$ cat config.mk
export PLATFORM = ihp-sg13g2
export DESIGN_NAME = results_sender_gen_flat
export DESIGN_NICKNAME = d
export VERILOG_FILES = /design/src/rtl/results_sender_gen_if.sv /design/src/rtl/results_sender_gen.sv /design/src/flat_wrapper.sv
export SDC_FILE = /design/constraint.sdc
export NUM_CORES = 1
export LEC_CHECK = 0
export BUFFER_PORTS_ARGS = -buffer_cell sg13g2_buf_2
export CAP_MARGIN = 20
export CORE_UTILIZATION = 40
export CTS_CLUSTER_DIAMETER = 80
export CTS_CLUSTER_SIZE = 6
export DETAILED_ROUTE_END_ITERATION = 10
export SLEW_MARGIN = 20
export SYNTH_ARGS = -nofsm -noshare
export SYNTH_HDL_FRONTEND = slang
export SYNTH_SLANG_ARGS = --single-unit
$ cat constraint.sdc
create_clock -name CLK -period 4.25 [get_ports CLK]
set_input_delay 0.6375 -clock CLK [delete_from_list [all_inputs] [get_ports CLK]]
set_output_delay 0.6375 -clock CLK [all_outputs]
set_load 0.01 [all_outputs]
$ cat src/rtl/results_sender_gen_if.sv
// Ready/valid beat bus between the result streamer and the CPU-side wrapper.
// Bus_OE mirrors Bus_Valid and drives the wrapper's tristate.
interface results_sender_gen_if #(
  parameter int BUS_WIDTH = 32
);
  logic [BUS_WIDTH-1:0] Bus_Out;
  logic                 Bus_Valid;
  logic                 Bus_OE;
  logic                 Bus_Ready;

  modport master (
    output Bus_Out,
    output Bus_Valid,
    output Bus_OE,
    input  Bus_Ready
  );

  modport slave (
    input  Bus_Out,
    input  Bus_Valid,
    input  Bus_OE,
    output Bus_Ready
  );
endinterface

$ cat src/rtl/results_sender_gen.sv
// Streams N solver results from a dual-read-port RAM, a pair per fetch, as
// BUS_WIDTH beats on a ready/valid bus, optionally preceded by a count header.
module results_sender_gen #(
  parameter int ADDRESS_WIDTH = 13,
  parameter int DATA_WIDTH    = 64,
  parameter int BUS_WIDTH     = 32,
  parameter int BASE_ADDR     = 0
) (
  input  logic                     CLK,
  input  logic                     RST,
  input  logic                     Start,
  input  logic                     Header_Enable,
  input  logic [ADDRESS_WIDTH-1:0] Result_Count,
  results_sender_gen_if.master     bus,
  output logic [ADDRESS_WIDTH-1:0] RAM_Address_RD_A,
  output logic [ADDRESS_WIDTH-1:0] RAM_Address_RD_B,
  input  logic [DATA_WIDTH-1:0]    RAM_Data_RD_A,
  input  logic [DATA_WIDTH-1:0]    RAM_Data_RD_B,
  output logic                     Busy,
  output logic                     Done_Sending
);

  localparam int BEATS  = DATA_WIDTH / BUS_WIDTH;
  localparam int BEAT_W = (BEATS > 1) ? $clog2(BEATS) : 1;
  localparam logic [ADDRESS_WIDTH-1:0] BASE_A = ADDRESS_WIDTH'(BASE_ADDR);
  localparam logic [ADDRESS_WIDTH-1:0] BASE_B = ADDRESS_WIDTH'(BASE_ADDR + 1);
  localparam logic [ADDRESS_WIDTH:0]   ONE    = 1;
  localparam logic [ADDRESS_WIDTH:0]   TWO    = 2;

  typedef enum logic [2:0] {
    IDLE, HEADER, FETCH, LOAD, SEND_A, SEND_B, DONE
  } state_t;

  state_t state, state_next;

  logic [ADDRESS_WIDTH-1:0]          n_reg;
  logic [ADDRESS_WIDTH:0]            sent;
  logic [BEAT_W-1:0]                 beat;
  logic [BEATS-1:0][BUS_WIDTH-1:0]   hold_a;
  logic [BEATS-1:0][BUS_WIDTH-1:0]   hold_b;
  logic [ADDRESS_WIDTH-1:0]          addr_a;
  logic [ADDRESS_WIDTH-1:0]          addr_b;

  logic                 last_beat;
  logic                 b_remains;
  logic                 pair_remains;
  logic [BUS_WIDTH-1:0] bus_out;
  logic                 bus_valid;

  // sent is one bit wider than N so sent+2 cannot wrap on the final pair.
  assign last_beat    = (beat == BEAT_W'(BEATS - 1));
  assign b_remains    = (sent + ONE) < {1'b0, n_reg};
  assign pair_remains = (sent + TWO) < {1'b0, n_reg};

  // NOTE: sequential state uses non-blocking assignments so every register
  // samples pre-edge values regardless of statement order.
  always_ff @(posedge CLK) begin
    if (RST) state <= IDLE;
    else     state <= state_next;
  end

  // NOTE: every always_comb output gets a default first, so no path can
  // leave it unassigned and infer a latch.
  always_comb begin
    state_next = state;
    unique case (state)
      IDLE: if (Start) begin
        if (Header_Enable)          state_next = HEADER;
        else if (Result_Count != 0) state_next = FETCH;
        else                        state_next = DONE;
      end
      HEADER: if (bus.Bus_Ready) state_next = (n_reg != 0) ? FETCH : DONE;
      FETCH:  state_next = LOAD;
      LOAD:   state_next = SEND_A;
      SEND_A: if (bus.Bus_Ready && last_beat) state_next = b_remains ? SEND_B : DONE;
      SEND_B: if (bus.Bus_Ready && last_beat) state_next = pair_remains ? FETCH : DONE;
      DONE:   state_next = IDLE;
      default: state_next = IDLE;
    endcase
  end

  // NOTE: the hold registers are reset too, so Bus_Out can never show data
  // left over from a transfer that reset aborted.
  always_ff @(posedge CLK) begin
    if (RST) begin
      n_reg  <= '0;
      sent   <= '0;
      beat   <= '0;
      hold_a <= '0;
      hold_b <= '0;
      addr_a <= '0;
      addr_b <= '0;
    end else begin
      unique case (state)
        IDLE: if (Start) begin
          n_reg  <= Result_Count;
          addr_a <= BASE_A;
          addr_b <= BASE_B;
          sent   <= '0;
        end
        LOAD: begin
          hold_a <= RAM_Data_RD_A;
          hold_b <= RAM_Data_RD_B;
          beat   <= '0;
        end
        SEND_A: if (bus.Bus_Ready) beat <= last_beat ? '0 : beat + 1'b1;
        SEND_B: if (bus.Bus_Ready) begin
          if (last_beat) begin
            beat   <= '0;
            sent   <= sent + TWO;
            addr_a <= addr_a + ADDRESS_WIDTH'(2);
            addr_b <= addr_b + ADDRESS_WIDTH'(2);
          end else begin
            beat <= beat + 1'b1;
          end
        end
        default: ;
      endcase
    end
  end

  // Outputs decode only registered state, so they are stable for the whole cycle.
  always_comb begin
    bus_out   = '0;
    bus_valid = 1'b0;
    unique case (state)
      HEADER: begin
        bus_out   = BUS_WIDTH'(n_reg);
        bus_valid = 1'b1;
      end
      SEND_A: begin
        bus_out   = hold_a[beat];
        bus_valid = 1'b1;
      end
      SEND_B: begin
        bus_out   = hold_b[beat];
        bus_valid = 1'b1;
      end
      default: ;
    endcase
  end

  assign bus.Bus_Out       = bus_out;
  assign bus.Bus_Valid     = bus_valid;
  assign bus.Bus_OE        = bus_valid;
  assign Busy              = (state != IDLE);
  assign Done_Sending      = (state == DONE);
  assign RAM_Address_RD_A  = addr_a;
  assign RAM_Address_RD_B  = addr_b;

endmodule

$ cat src/flat_wrapper.sv
// flat-port wrapper written by rule: the top's interface ports become plain ports
module results_sender_gen_flat 
#(
  parameter int ADDRESS_WIDTH = 13,
  parameter int DATA_WIDTH    = 64,
  parameter int BUS_WIDTH     = 32,
  parameter int BASE_ADDR     = 0
)
  (CLK, RST, Start, Header_Enable, Result_Count, RAM_Address_RD_A, RAM_Address_RD_B, RAM_Data_RD_A, RAM_Data_RD_B, Busy, Done_Sending, bus_Bus_Out, bus_Bus_Valid, bus_Bus_OE, bus_Bus_Ready);
  results_sender_gen_if #(.BUS_WIDTH(BUS_WIDTH)) bus_i ();
  input  logic CLK;
  input  logic RST;
  input  logic Start;
  input  logic Header_Enable;
  input  logic [ADDRESS_WIDTH-1:0] Result_Count;
  output logic [ADDRESS_WIDTH-1:0] RAM_Address_RD_A;
  output logic [ADDRESS_WIDTH-1:0] RAM_Address_RD_B;
  input  logic [DATA_WIDTH-1:0] RAM_Data_RD_A;
  input  logic [DATA_WIDTH-1:0] RAM_Data_RD_B;
  output logic Busy;
  output logic Done_Sending;
  output wire logic [$bits(bus_i.Bus_Out)-1:0] bus_Bus_Out;
  output wire logic [$bits(bus_i.Bus_Valid)-1:0] bus_Bus_Valid;
  output wire logic [$bits(bus_i.Bus_OE)-1:0] bus_Bus_OE;
  input wire logic [$bits(bus_i.Bus_Ready)-1:0] bus_Bus_Ready;
  assign bus_Bus_Out = bus_i.Bus_Out;
  assign bus_Bus_Valid = bus_i.Bus_Valid;
  assign bus_Bus_OE = bus_i.Bus_OE;
  assign bus_i.Bus_Ready = bus_Bus_Ready;
  results_sender_gen #(.ADDRESS_WIDTH(ADDRESS_WIDTH), .DATA_WIDTH(DATA_WIDTH), .BUS_WIDTH(BUS_WIDTH), .BASE_ADDR(BASE_ADDR)) u_core (.CLK(CLK), .RST(RST), .Start(Start), .Header_Enable(Header_Enable), .Result_Count(Result_Count), .bus(bus_i), .RAM_Address_RD_A(RAM_Address_RD_A), .RAM_Address_RD_B(RAM_Address_RD_B), .RAM_Data_RD_A(RAM_Data_RD_A), .RAM_Data_RD_B(RAM_Data_RD_B), .Busy(Busy), .Done_Sending(Done_Sending));
endmodule
==> flow_summary.toml, run 1 <==
[status]
status = "finished, violations left"
violations = "max-fanout violations"

[power_and_ir_drop]
power_density_mw_per_mm2 = 217
ir_drop_mv = 5.17
p_leak_nw = 1480

[clocking]
cts.path.max_buffers = 3
hold_buffers = 0
clk-insertion-delay-late_ns = 0.37
clkSinkCount = 183
cts_buffers = 49
cts_tree = "done"
cts_root_buf = "buf_8"
h-tree-depth = 5
clk_pin_slew_worst_paths_ns = 0.03
cts_resized = 0
cts_setup_buffers = 0

[setup_path]
cp-end-kind = "output port"
worstPathRequired_ns = 3.61
arrival_ns = 1.83
critPathMaxFanout = 8
critPathKind = "reg -> out"
start_kind = "flop"

[synth]
yosysMostFrequentCell = "nand2_1"
ys_warn_count = 1
synth.top_cells.by_area = "dfrbpq_1 (49%), nand2_1 (14%), a21oi_1 (9.7%)"
synth-seq-cells = 183
synthTopCellsByCount = "nand2_1 (355), a21oi_1 (197), dfrbpq_1 (183)"
netlist.area_leader.share_pct = 48.6
synth_largest_area_cell = "dfrbpq_1"
synthDistinctLibCells = 40
synth_area_mm2 = 0.0184
synth_area_per_cell_um2 = 15.0
synthCells = 1232
synthFlopType = "dfrbpq_1"
ys_seq_area_share_pct = 48.6

[placement]
gp_congestion = 0.544
place_inst = 1625
post-place-ws_ns = 2.12
numPortBuffers = 206
dp_hpwl_um = 33800

[grt]
grt_usage_pct = 8.80
gr-max-usage-layer = "Metal2"
overflow = 0
use_metal4_pct = 0.112
metal3_usage_pct = 14.5
grt_pass1_vias = 9875
grt_pass1_wl_um = 64100
grt_max_degree = 17
antenna_found_initial = 0
grt_use_metal2_pct = 21.3

[drt]
metal2_length_um = 21800
dr_total_vias = 9400
route.metal4.wl_um = 1060
drt_pass1_iterations = 5
metal3WireLength_um = 18700
ant_nets = 0
drc = 0
drt_first_iter_violations = 465
wire_per_inst_um = 24.8
drt-total-wl_um = 41700
vias_per_cell = 5.59

[die]
initial_core_util_pct = 40.7
pin_count = 208
dieArea_mm2 = 0.0624
core_area_mm2 = 0.0453
nWellTaps = 0
dieHeight_um = 250
fp-row-count = 56
chipWidth_um = 250

[final_layout]
antenna_cells = 0
fillers = 2705
final_core_util_pct = 50.9
area.growth.synth_to_final_pct = 25.1
top_regs = "u_core.hold_a x64, u_core.hold_b x64"
nets = 1822
layoutNonFillerInstCount = 1683
drive_above_1_share_pct = 16.0

[timing]
holdWs_ns = 0.294
setup_viol = 0
setup_slack_ns = 1.78
rsz0062_at_grt = "false"
setup_tns_ns = 0
slew_headroom_pct = 85.3
timing.fmax_mhz = 405
hold_violations = 0
final_max_slew_viol_count = 0
period_share_pct = 58.2
fin_skew_ns = 0.00790
min_period_ns = 2.47
drv_fanout = 1
tightest_slew_ns = 0.369

[worst_hold_path]
hold_class = "reg -> reg"

[flow_run]
drv_cap = 0
[worst paths after layout]
kind | start | end | slack [ns] | cells past startpoint
worst min register to register | u_core.hold_b[6] | u_core.hold_b[6] | 0.29 | 2
worst max-delay path | u_core.beat | bus_Bus_Out[1] | 1.78 | 7
worst min-delay path | u_core.hold_b[6] | u_core.hold_b[6] | 0.29 | 2
worst max register to register | u_core.state[0] | u_core.hold_a[46] | 2.22 | 10
[cells in the final DEF, fill, tap and decap left out, types with 2 or more instances in the layout]
master / Yosys / routed
o21ai_1: 50 / 50
nand4_1: 13 / 13
tiehi: 1 / 183
nand3_1: 15 / 15
xnor2_1: 16 / 16
or4_1: 5 / 5
buf_8: 3 / 33
a221oi_1: 11 / 11
inv_1: 26 / 35
and2_1: 10 / 10
buf_16: 1 / 16
or2_1: 7 / 7
nor2_2: 4 / 4
a21o_1: 6 / 6
a21oi_2: 2 / 2
nand2b_1: 14 / 14
buf_2: 11 / 206
a22oi_1: 20 / 20
nor2_1: 54 / 54
nand3b_1: 2 / 2
nor3_1: 17 / 17
or3_1: 2 / 2
mux2_1: 47 / 47
nor4_2: 2 / 2
dfrbpq_1: 183 / 183
and4_1: 3 / 3
a21oi_1: 197 / 197
nor2b_1: 31 / 31
nand2_1: 355 / 355
nor3_2: 2 / 2
nor4_1: 10 / 10
buf_1: 89 / 115
xor2_1: 9 / 9
nand2_2: 2 / 2
and3_1: 2 / 2
[power breakdown]
| part | total (mW) | switching (mW) | internal [mW] |
|---|---|---|---|
| clock network | 1.68 | 0.559 | 1.12 |
| logic | 0.713 | 0.432 | 0.281 |
| registers | 2.60 | 0.0777 | 2.52 |
| total | 5.00 | 1.07 | 3.93 |
[area by class of cell]
cell class | instances | area [um2] | share of cell area, %
Clock buffer | 49 | 1500 | 6.52
Clock inverter | 9 | 49.0 | 0.212
Inverter | 28 | 160 | 0.692
Multi-Input combinational cell | 909 | 8360 | 36.2
Sequential cell | 183 | 8960 | 38.9
Tie cell | 184 | 1340 | 5.79
Timing Repair Buffer | 321 | 2700 | 11.7
[through the flow]
step           instance area (um2)  total power [mW]
3_5_place_dp                 21500              3.33
4_1_cts                      23100              5.02
6_report                     23100              5.00
3_3_place_gp                 21500              3.32
5_1_grt                      23100              5.19
2_1_floorplan                19800              3.09
[critical path, stage by stage, from the launching register on]
cell,delay (ns)
dfrbpq_1,0.23
buf_1,0.18
buf_1,0.22
buf_1,0.22
mux2_1,0.20
a22oi_1,0.18
nand2_1,0.12
buf_2,0.11
[routing by layer]
metal | vias up | share of wire, %
Metal5 | - | 0.098
Metal4 | 6 | 2.5
Metal3 | 167 | 45
Metal2 | 4260 | 52
Metal1 | 4967 | -
[logic make-up (layout without fill, tap and decap cells)]
family | count (synthesis) | count (layout) | share of synthesized area, %
compound gates | 287 | 287 | 14.8
other cells | 2 | 184 | 0.0787
xor+xnor | 25 | 25 | 1.97
simple gates | 550 | 550 | 23.9
mux | 47 | 47 | 4.62
flops | 183 | 183 | 48.6
buf+inv | 138 | 407 | 6.01
Power figures use the tool's default switching activity.
==> inputs of run 2 (changes only) <==
- clock period: 4.25 -> 2.4 ns (I/O delays scaled with it)
==> run 2 against run 1 <==
- the flow still finishes with violations (max-fanout violations)
- register-to-register slack got worse by 1.6 ns
- clock power increased by 78%
- global-route usage increased by 0.099 points
- final cell count increased by 0.30%
- sequential share of layout area decreased by 0.076 points
- clock skew increased by 0.00066 ns
- routed wire length increased by 2.2%
- first-iteration DRC count decreased by 13%
- clock-buffer cell count unchanged
- via count decreased by 1.3%
- power increased by 78%
- die area unchanged
- critical path type unchanged
- critical endpoint is now bus_Bus_Out[17]
- largest power group unchanged
==> flow_summary.toml, run 2 (synthesis results as in run 1) <==
[setup_path]
start_kind = "flop"
critPathMaxFanout = 8
ff2ff_setup_slack_ns = 0.60
path_cells = "buf_1 > inv_2 > nor3_1 > buf_1 > buf_1 > nand2_1 > o21ai_1 > buf_2"
worstReg2RegStart = "u_core.state[1]"
worstReg2RegEnd = "u_core.hold_a[25]"
arrival_ns = 1.89
critPathTopFamily = "buffers and inverters"
slowest_stage = "buf_1"
worstPathRequired_ns = 2.04
crit_path_frequent_cell = "buf_1"
worst_path_largest_cell_delay_ns = 0.26
critPathKind = "reg -> out"
reg2regPathDepth = 8
cp-end-kind = "output port"
critPathBufInv = 5

[flow_run]
drv_cap = 0

[clocking]
clk_pin_slew_worst_paths_ns = 0.03
clk-insertion-delay-late_ns = 0.37
h-tree-depth = 5
cts_resized = 0
clkSinkCount = 183
cts_setup_buffers = 0
cts.path.max_buffers = 3
cts_buffers = 49
cts_tree = "done"
hold_buffers = 0
cts_root_buf = "buf_8"

[drt]
metal2_length_um = 22700
drt_first_iter_violations = 404
route.metal4.wl_um = 814
wire_per_inst_um = 25.2
drt_pass1_iterations = 5
vias_per_cell = 5.49
drc = 0
metal3WireLength_um = 19000
ant_nets = 0
dr_total_vias = 9275
drt-total-wl_um = 42600

[power_and_ir_drop]
swShare_pct = 21.6
power.share.sequential_pct = 51.9
ir_drop_mv = 8.04
power_density_mw_per_mm2 = 384
netSwitchingPower_mw = 1.91
p_leak_nw = 1490
intPower_mw = 6.96
clkPwrFrac_pct = 33.7
pwr-share-comb_pct = 14.5

[timing]
drv_fanout = 1
tightest_slew_ns = 0.428
setup_tns_ns = 0
hold_violations = 0
slew_headroom_pct = 82.9
timing.fmax_mhz = 444
fin_skew_ns = 0.00857
setup_viol = 0
final_max_slew_viol_count = 0
rsz0062_at_grt = "false"
setup_slack_ns = 0.148
min_period_ns = 2.25
period_share_pct = 93.8

[placement]
postPlaceCellArea_mm2 = 0.0216
gp_congestion = 0.547
post-place-ws_ns = 0.560
numPortBuffers = 206
dp_hpwl_um = 34100

[final_layout]
multi_input_area_mm2 = 0.00836
nets = 1827
final_area_mm2 = 0.0231
fillers = 2687
area.growth.synth_to_final_pct = 25.3
antenna_cells = 0
regArea_mm2 = 0.00896
top_regs = "u_core.hold_a x64, u_core.hold_b x64"
layout_common_cells = "nand2_1 (355), buf_2 (211), a21oi_1 (197)"
final_core_util_pct = 51.0
layout_commonest_cell = "nand2_1"
drive_above_1_share_pct = 16.3

[worst_hold_path]
holdPathEnd = "u_core.hold_b[49]"
hold_start = "RAM_Data_RD_B[49]"
whs_path_depth = 3
hold_class = "in -> reg"

[grt]
overflow = 0
grt_usage_pct = 8.90
grt_pass1_wl_um = 64500
grt_max_degree = 17
antenna_found_initial = 0
grt_pass1_vias = 9540

[die]
dieHeight_um = 250
pin_count = 208
nWellTaps = 0
fp-row-count = 56
initial_core_util_pct = 40.7
core_area_mm2 = 0.0453
chipWidth_um = 250
dieArea_mm2 = 0.0624

[status]
status = "finished, violations left"
violations = "max-fanout violations"
[run 2: changes by cell type in the layout (fill, tap and decap cells not counted), sizes merged]
| cell | delta |
|---|---|
| buf | +5 |
[run 2: worst max-delay path by stage]
stage / start / end / slack, ns / depth (start not counted)
after global routing: u_core.state[2] / bus_Bus_Out[31] / 0.01 / 8
after detailed placement: u_core.state[2] / bus_Bus_Out[15] / 0.56 / 8
after global placement: u_core.state[2] / bus_Bus_Out[18] / 0.62 / 8
final: u_core.state[2] / bus_Bus_Out[17] / 0.15 / 8
after CTS: u_core.state[2] / bus_Bus_Out[15] / 0.14 / 8
after floorplan: bus_Bus_Ready / u_core.RAM_Address_RD_A[12] / 0.91 / 8
[run 2: tightest hold or removal path, cell delays in order]
cell	delay [ns]
buf_2	0.06
nand2_1	0.03
a21oi_1	0.05
[run 2: area by class of cell]
class                           count  share of cell area [%]
Timing Repair Buffer              326                    11.9
Sequential cell                   183                    38.8
Tie cell                          184                    5.78
Clock buffer                       49                    6.51
Clock inverter                      9                   0.212
Inverter                           28                   0.691
Multi-Input combinational cell    909                    36.2
[run 2: power groups by stage]
stage          clock [mW]  sequential [mW]  combinational (mW)
3_5_place_dp            0             4.64                1.27
6_report             2.99             4.60                1.28
2_1_floorplan           0             4.55               0.920
4_1_cts              3.04             4.60                1.28
3_3_place_gp            0             4.63                1.26
5_1_grt              3.18             4.62                1.43
[run 2: metal layers]
layer / vias to the layer above / track usage, % / part of all wire [%]
Metal5: - / 0 / 0
Metal4: 0 / 0 / 1.9
Metal3: 155 / 14.3 / 45
Metal2: 4134 / 22.1 / 53
Metal1: 4986 / - / -
[run 2: metrics by stage]
| step | hold WS [ns] | power, mW | std cells |
|---|---|---|---|
| 3_3_place_gp | 0.279 | 5.89 | 1630 |
| 2_1_floorplan | 0.276 | 5.47 | 1414 |
| 3_5_place_dp | 0.286 | 5.91 | 1630 |
| 5_1_grt | 0.127 | 9.23 | 1688 |
| 4_1_cts | 0.130 | 8.92 | 1688 |
| 6_report | 0.160 | 8.88 | 1688 |
==> inputs of run 3 (changes only) <==
- CELL_PAD_IN_SITES_DETAIL_PLACEMENT: unset -> 1
- CELL_PAD_IN_SITES_GLOBAL_PLACEMENT: unset -> 1
- PLACE_DENSITY_LB_ADDON: unset -> 0.1
==> run 3 against run 2 <==
- the run still ends with max-fanout violations unresolved
- sequential power about the same
- clock skew down 0.0032 ns
- critical path depth unchanged
- flip-flop and latch count unchanged
- final cell count about the same
- power up 0.45%
- routed wire length up 6.4%
- hold slack worse by 0.0029 ns
- via count down 0.44%
- first-iteration DRC count up 3.5%
- die area unchanged
- non-clock buffer count up 1
- largest cell class unchanged
==> flow_summary.toml, run 3 (synthesis results as in run 1) <==
[status]
status = "finished, violations left"
violations = "max-fanout violations"

[timing]
setup_viol = 0
final_max_slew_viol_count = 0
drv_fanout = 1
tightest_slew_ns = 0.362
hold_violations = 0
min_period_ns = 2.12
slew_headroom_pct = 85.6
rsz0062_at_grt = "false"
fin_skew_ns = 0.00542
timing.fmax_mhz = 472
period_share_pct = 88.3
setup_tns_ns = 0

[final_layout]
fillers = 3232
antenna_cells = 0
drive_above_1_share_pct = 16.6
multi_input_area_mm2 = 0.00836
regArea_mm2 = 0.00896
area.growth.synth_to_final_pct = 25.5
nets = 1828
layout_commonest_cell = "nand2_1"
top_regs = "u_core.hold_a x64, u_core.hold_b x64"
layout_common_cells = "nand2_1 (355), buf_2 (216), a21oi_1 (197)"

[die]
initial_core_util_pct = 40.7
pin_count = 208
dieArea_mm2 = 0.0624
core_area_mm2 = 0.0453
fp-row-count = 56
dieHeight_um = 250
chipWidth_um = 250
nWellTaps = 0

[drt]
drt_first_iter_violations = 418
ant_nets = 0
dr_total_vias = 9234
wire_per_inst_um = 26.8
drc = 0
drt-total-wl_um = 45300
drt_pass1_iterations = 4
vias_per_cell = 5.47

[clocking]
cts_setup_buffers = 0
clk_pin_slew_worst_paths_ns = 0.03
h-tree-depth = 5
cts.path.max_buffers = 3
hold_buffers = 0
cts_buffers = 49
cts_resized = 0
clk-insertion-delay-late_ns = 0.37
cts_tree = "done"
cts_root_buf = "buf_8"
clkSinkCount = 183

[grt]
grt_usage_pct = 9.64
grt_pass1_vias = 9970
grt_pass1_wl_um = 69800
antenna_found_initial = 0
grt_max_degree = 17
overflow = 0

[setup_path]
cp-end-kind = "output port"
reg2regPathDepth = 8
path_cells = "buf_2 > buf_2 > buf_1 > buf_1 > mux2_1 > nand2_1 > o21ai_1 > buf_2"
cp.depth = 8
critPathKind = "reg -> out"
critPathMaxFanout = 8
worst_path_largest_cell_delay_ns = 0.26
worstPathRequired_ns = 2.04
startpoint = "u_core.beat"
worstReg2RegStart = "u_core.state[0]"
critPathBufInv = 5
crit_path_frequent_cell = "buf_2"
slowest_stage = "dfrbpq_1"
arrival_ns = 1.76
start_kind = "flop"
critPathTopFamily = "buffers and inverters"

[worst_hold_path]
whs_path_depth = 3
hold_start = "RAM_Data_RD_B[48]"
hold_class = "in -> reg"

[flow_run]
drv_cap = 0

[power_and_ir_drop]
p_leak_nw = 1330
fin_total_pwr_mw = 8.92
ir_drop_mv = 17.8
power_density_mw_per_mm2 = 385

[placement]
numPortBuffers = 206
dp_hpwl_um = 36900
gp_congestion = 0.536
==> run 3: worst paths after layout <==
kind                                  to  slack (ns)
max                      bus_Bus_Out[27]        0.28
max reg2reg  u_core.RAM_Address_RD_A[11]        0.72
min reg2reg   u_core.RAM_Address_RD_B[0]        0.29
min                    u_core.hold_b[48]        0.16
==> run 3: tightest hold or removal path, cell delays in order <==
cell and delay, ns:
buf_2 0.06, nand2_1 0.03, a21oi_1 0.05
==> run 3: metrics by stage <==
stage / setup WS, ns / instance area (um2) / cells / utilization, % / hold WS [ns]
global route: 0.116 / 23200 / 1689 / 51.1 / 0.126
floorplan: 0.914 / 19800 / 1414 / - / 0.276
detailed placement: 0.658 / 21600 / 1631 / 47.7 / 0.289
CTS: 0.232 / 23200 / 1689 / 51.1 / 0.131
finish: 0.280 / 23200 / 1689 / 51.1 / 0.157
global placement: 0.709 / 21600 / 1631 / 47.7 / 0.286
==> run 3: power breakdown <==
part	internal [mW]	total, mW	switching, mW
clock network	1.99	3.00	1.01
logic	0.509	1.30	0.786
registers	4.47	4.62	0.156
==> run 3: area by class of cell <==
| class | instances | area share [%] |
|---|---|---|
| Sequential cell | 183 | 38.7 |
| Multi-Input combinational cell | 909 | 36.1 |
| Timing Repair Buffer | 327 | 12.0 |
| Clock buffer | 49 | 6.50 |
| Tie cell | 184 | 5.77 |
| Inverter | 28 | 0.690 |
| Clock inverter | 9 | 0.212 |
==> run 3: routing by layer <==
layer,track usage [%],wire length (um),vias up
Metal5,0,0,-
Metal4,0.244,738,0
Metal3,15.3,19800,80
Metal2,23.9,24800,4166
Metal1,-,-,4988
